## src/rtl/deserializer_pkg.sv

```systemverilog
// rtl/deserializer_pkg.sv - shared types and defaults for the serial-to-parallel deserializer
package deserializer_pkg;

  localparam int DESER_DEFAULT_WIDTH = 32;

  typedef enum logic {
    IDLE,
    COLLECT
  } deser_state_e;

endpackage

```

## src/rtl/deserializer_shift_reg.sv

```systemverilog
// rtl/deserializer_shift_reg.sv - bit-insertion shift register with clear and length-based justification
module deserializer_shift_reg
  import deserializer_pkg::*;
#(
  parameter int WIDTH     = DESER_DEFAULT_WIDTH,
  parameter int MSB_FIRST = 1,
  parameter int LEN_W     = $clog2(WIDTH) + 1
) (
  input  logic             i_clk,
  input  logic             i_srst,
  input  logic             i_shift,
  input  logic             i_bit,
  input  logic             i_clear,
  input  logic [LEN_W-1:0] i_len,
  output logic [WIDTH-1:0] o_word
);

  logic [WIDTH-1:0] r_sr;
  logic [WIDTH-1:0] w_shifted;
  logic [WIDTH-1:0] w_next;
  logic [LEN_W-1:0] w_amt;

  assign w_next = i_shift ? w_shifted : r_sr;
  assign w_amt  = LEN_W'(WIDTH) - i_len;

  // Stale bits from an earlier word are pushed out by the justify shift, so no masking is needed.
  generate
    if (MSB_FIRST != 0) begin : g_msb_first
      assign w_shifted = {r_sr[WIDTH-2:0], i_bit};
      assign o_word    = w_next << w_amt;
    end else begin : g_lsb_first
      assign w_shifted = {i_bit, r_sr[WIDTH-1:1]};
      assign o_word    = w_next >> w_amt;
    end
  endgenerate

  always_ff @(posedge i_clk or posedge i_srst) begin
    if (i_srst) begin
      r_sr <= '0;
    end else if (i_clear) begin
      r_sr <= '0;
    end else if (i_shift) begin
      r_sr <= w_shifted;
    end
  end

endmodule

```

## src/rtl/deserializer.sv

```systemverilog
// rtl/deserializer.sv - serial-to-parallel deserializer; DESERIALIZER_FLUSH_EN adds flush_i/data_len_o
module deserializer
  import deserializer_pkg::*;
#(
  parameter int WIDTH     = DESER_DEFAULT_WIDTH,
  parameter int MSB_FIRST = 1
) (
  input  logic               clk_i,
  input  logic               srst_i,
  input  logic               data_i,
  input  logic               data_val_i,
  output logic [WIDTH-1:0]   data_o,
  output logic               data_val_o,
  output logic               busy_o
`ifdef DESERIALIZER_FLUSH_EN
  ,
  input  logic               flush_i,
  output logic [$clog2(WIDTH):0] data_len_o
`endif
);

  localparam int CNT_W = $clog2(WIDTH) + 1;
  localparam logic [CNT_W-1:0] LAST_IDX = CNT_W'(WIDTH - 1);

  deser_state_e     r_state;
  logic [CNT_W-1:0] r_cnt;
  logic [CNT_W-1:0] w_len;
  logic             w_full;
  logic             w_flush;
  logic             w_emit;
  logic [WIDTH-1:0] w_word;

  // Bit count including the bit accepted on this edge, if any.
  assign w_len  = r_cnt + CNT_W'(data_val_i);
  assign w_full = data_val_i && (r_cnt == LAST_IDX);

`ifdef DESERIALIZER_FLUSH_EN
  assign w_flush = flush_i && (w_len != '0);
`else
  assign w_flush = 1'b0;
`endif

  assign w_emit = w_full || w_flush;
  assign busy_o = (r_state == COLLECT);

  deserializer_shift_reg #(
    .WIDTH    (WIDTH),
    .MSB_FIRST(MSB_FIRST),
    .LEN_W    (CNT_W)
  ) u_shift_reg (
    .i_clk  (clk_i),
    .i_srst (srst_i),
    .i_shift(data_val_i),
    .i_bit  (data_i),
    .i_clear(w_emit),
    .i_len  (w_len),
    .o_word (w_word)
  );

  always_ff @(posedge clk_i or posedge srst_i) begin
    if (srst_i) begin
      r_state    <= IDLE;
      r_cnt      <= '0;
      data_o     <= '0;
      data_val_o <= 1'b0;
`ifdef DESERIALIZER_FLUSH_EN
      data_len_o <= '0;
`endif
    end else begin
      data_val_o <= w_emit;
      if (w_emit) begin
        data_o  <= w_word;
        r_cnt   <= '0;
        r_state <= IDLE;
`ifdef DESERIALIZER_FLUSH_EN
        data_len_o <= w_len;
`endif
      end else if (data_val_i) begin
        r_cnt   <= w_len;
        r_state <= COLLECT;
      end
    end
  end

endmodule

```

## config.mk

```make
export PLATFORM = asap7
export DESIGN_NAME = deserializer
export DESIGN_NICKNAME = d
export VERILOG_FILES = /design/src/rtl/deserializer_pkg.sv /design/src/rtl/deserializer_shift_reg.sv /design/src/rtl/deserializer.sv
export SDC_FILE = /design/constraint.sdc
export NUM_CORES = 1
export LEC_CHECK = 0
export ABC_AREA = 1
export BUFFER_PORTS_ARGS = -buffer_cell BUFx2_ASAP7_75t_R
export CAP_MARGIN = 40
export CORE_UTILIZATION = 45
export CORNER = TC
export DETAILED_ROUTE_END_ITERATION = 10
export GPL_TIMING_DRIVEN = 0
export PLACE_DENSITY = 0.67
export SKIP_LAST_GASP = 1
export SLEW_MARGIN = 20
export SYNTH_ARGS = -nofsm -noshare
export SYNTH_HDL_FRONTEND = slang
export SYNTH_SLANG_ARGS = --single-unit
```

## constraint.sdc

```tcl
# times in ps, capacitances in fF
create_clock -name clk_i -period 320 [get_ports clk_i]
set_input_delay 16 -clock clk_i [delete_from_list [all_inputs] [get_ports clk_i]]
set_output_delay 16 -clock clk_i [all_outputs]
set_load 2 [all_outputs]
```

==> impl_metrics.env <==
export IMPL_status="complete, no violations"
export IMPL_rsz0062_at_grt="yes"
export IMPL_ios=38
export IMPL_critPathMaxFanout=10
export IMPL_slew_limit_headroom_pct=62.59
export IMPL_numCtsBuffers=9
export IMPL_crit_type="register to register"
export IMPL_hold_path_class="input pin to asynchronous set/reset pin"
export IMPL_power_density_nw_per_um2=27720
export IMPL_setup_tns_ps=0
export IMPL_layout_common_cells="100 x NAND2x1, 91 x OAI21x1, 73 x NOR2x1"
export IMPL_vias_per_cell=6.235
export IMPL_num_rows=47
export IMPL_die_x_um=14.86
export IMPL_drive_gt1_share_pct=25.51
export IMPL_pwr_share_clk_pct=7.0
export IMPL_reg2regPathDepth=10
export IMPL_nets=731
export IMPL_total_power_mw=2.433
export IMPL_worstSetupEndpointType="register"
export IMPL_grt_pass1_wl_mm=2.313
export IMPL_wl_m4_um=89
export IMPL_worst_ir_drop_vdd_mv=8.253
export IMPL_vias=5131
export IMPL_diodes=0
export IMPL_fin_skew_ps=4.837
export IMPL_finish_utilization_pct=54.04
export IMPL_portBuffers=36
export IMPL_power_internal_mw=1.219
export IMPL_overflow=0
export IMPL_drtIter0Drc=142
export IMPL_synth_area_um2=74.48
export IMPL_critPathLaunchType="register"
export IMPL_die_area_um2=220.9
export IMPL_dpl_worst_slack_ps=-33.57
export IMPL_hold_violations=0
export IMPL_h_tree_depth=3
export IMPL_cts_root_buf="BUFx4"
export IMPL_timing_fmax_mhz=3190
export IMPL_routed_wl_mm=1.423
export IMPL_netlist_instances=587
export IMPL_setup_ws_ps=6.511
export IMPL_wl_m2_um=557
export IMPL_comb_power_share_pct=72.7
export IMPL_cts_tree="done"
export IMPL_ys_types=23
export IMPL_initial_core_util_pct=45.86
export IMPL_yosysWarnings=1
export IMPL_core_area_um2=162.4
export IMPL_power_leakage_nw=58.04
export IMPL_critical_path_arrival_ps=356
export IMPL_ys_seq_area_share_pct=36.65
export IMPL_worstReg2RegStart="r_cnt[0]"
export IMPL_clk_pin_slew_ps=22
export IMPL_synth_seq_cells=72
export IMPL_ant_nets=0
export IMPL_drc=0
export IMPL_clockBufferDepth=2
export IMPL_final_common_cell="NAND2x1"
export IMPL_first_global_vias=4768
export IMPL_holdWs_ps=5.024
export IMPL_setup_viol_count_final=0
export IMPL_period_minus_slack_ps=313.5
export IMPL_die_h_um=14.86
export IMPL_maxCapViolations=0
export IMPL_grt_max_degree=38
export IMPL_p_seq_share_pct=20.3
export IMPL_switchingPower_mw=1.213
export IMPL_critPathRequiredTime_ps=362
export IMPL_sw_frac_of_total_pct=49.87
export IMPL_rrSetupSlack_ps=7
export IMPL_slew_violations=0
export IMPL_r2r_end="data_o[10]"
export IMPL_cts_sinks=72
export IMPL_period_share_pct=97.97
export IMPL_wl_m3_um=745
export IMPL_worst_slew_pin_slew_ps=119.7
export IMPL_clk_latency_ps=63
export IMPL_wire_per_inst_um=1.729
export IMPL_dpl_hpwl_mm=1.132
export IMPL_drtPass1Iterations=4
export IMPL_syn2layout_area_growth_pct=17.85
export IMPL_place_congestion=0.5459
export IMPL_grt_usage_pct=8.124
export IMPL_syn_area_per_cell_um2=0.1269
==> worst max-delay path, stage by stage (launching register included) <==
cell and delay, ps:
DFFASRHQNx1 57, BUFx3 28, NOR3x1 29, NOR2x1 29, BUFx3 26, OAI21x1 12
XOR2x2 35, INVx5 19, BUFx12f 25, AOI21x1 12, OAI21x1 13
==> how the worst max path moves through the flow <==
stage | start | to | slack, ps | cells past startpoint
after floorplan | r_cnt[0] | data_o[11] | -7 | 9
after global placement | r_cnt[0] | data_o[31] | -32 | 9
after detailed placement | r_cnt[0] | data_o[31] | -34 | 9
after CTS | r_cnt[1] | data_o[9] | -0.2 | 10
after global routing | r_cnt[0] | data_o[12] | -3 | 10
final | r_cnt[0] | data_o[10] | 7 | 10
==> synthesized netlist by cell type <==
library cell	n	share of area, %
INVx2	1	0.078
DFFASRHQNx1	72	37
NOR2x2	1	0.20
NAND3x1	2	0.43
NOR3x1	6	1.3
XOR2x2	5	1.1
BUFx3	6	0.70
AND2x2	49	5.8
INVx1	56	3.3
INVx3	1	0.098
OA21x2	12	1.6
BUFx6f	4	0.78
AND3x1	3	0.35
BUFx12f	1	0.35
TIEHIx1	1	0.059
INVx4	1	0.12
NOR2x1	74	8.7
BUFx2	28	2.7
XNOR2x2	1	0.22
AO21x1	46	5.4
NAND2x1	100	12
AOI21x1	26	4.1
OAI21x1	91	14
==> per-stage QoR <==
stage,instances,instance area [um2]
2_1_floorplan,658,77.59
3_3_place_gp,788,82.96
3_5_place_dp,789,83.31
4_1_cts,814,86.39
5_1_grt,823,87.77
6_report,823,87.77
==> power by group through the flow <==
stage / clock, mW / combinational (mW) / sequential, mW
6_report: 0.170 / 1.77 / 0.493
5_1_grt: 0.182 / 1.86 / 0.501
4_1_cts: 0.174 / 1.70 / 0.494
3_5_place_dp: 0 / 1.65 / 0.503
3_3_place_gp: 0 / 1.63 / 0.501
2_1_floorplan: 0 / 1.43 / 0.494
==> layout make-up <==
type	count	area [um2]
plain buffers	39	4.257
clock buffers	13	1.545
fillers	887	74.64
inverters	59	2.741
multi-input cells	416	41.25
flip-flops and latches	72	27.29
well taps	94	2.741
tie cells	72	3.149
repair buffers	58	4.797
==> state kept, by name, indices dropped and copies added (netlist names) <==
register / count
r_cnt: 6
u_shift_reg.r_sr: 32
data_val_o: 1
busy_o: 1
data_o: 32
==> cell families (layout without fill, tap and decap cells) <==
| group | Yosys count | count (layout) | synth area share, % |
|---|---|---|---|
| other cells | 1 | 72 | 0.05873 |
| compound gates | 175 | 175 | 25.37 |
| buf+inv | 98 | 169 | 8.164 |
| flops | 72 | 72 | 36.65 |
| simple gates | 235 | 235 | 28.47 |
| xor+xnor | 6 | 6 | 1.292 |
==> metal layers <==
layer / track usage (%) / vias to the layer above / part of all wire, %
M1: - / 2055 / -
M6: 0 / 0 / 0
M4: 1.551 / 29 / 6.3
M5: 2.385 / 0 / 2.1
M3: 16.99 / 186 / 52
M7: 0 / - / 0
M2: 18.51 / 2861 / 39
==> what timing repair did <==
item                                    in CTS  in global routing
setup buffers                                9                  9
hold endpoints to repair                    36                  0
gates resized for setup                     18                 15
pin swaps                                    7                  5
endpoints found under the setup margin      59                 25
hold buffers                                 3                  0
(Power assumes the default switching activity.)
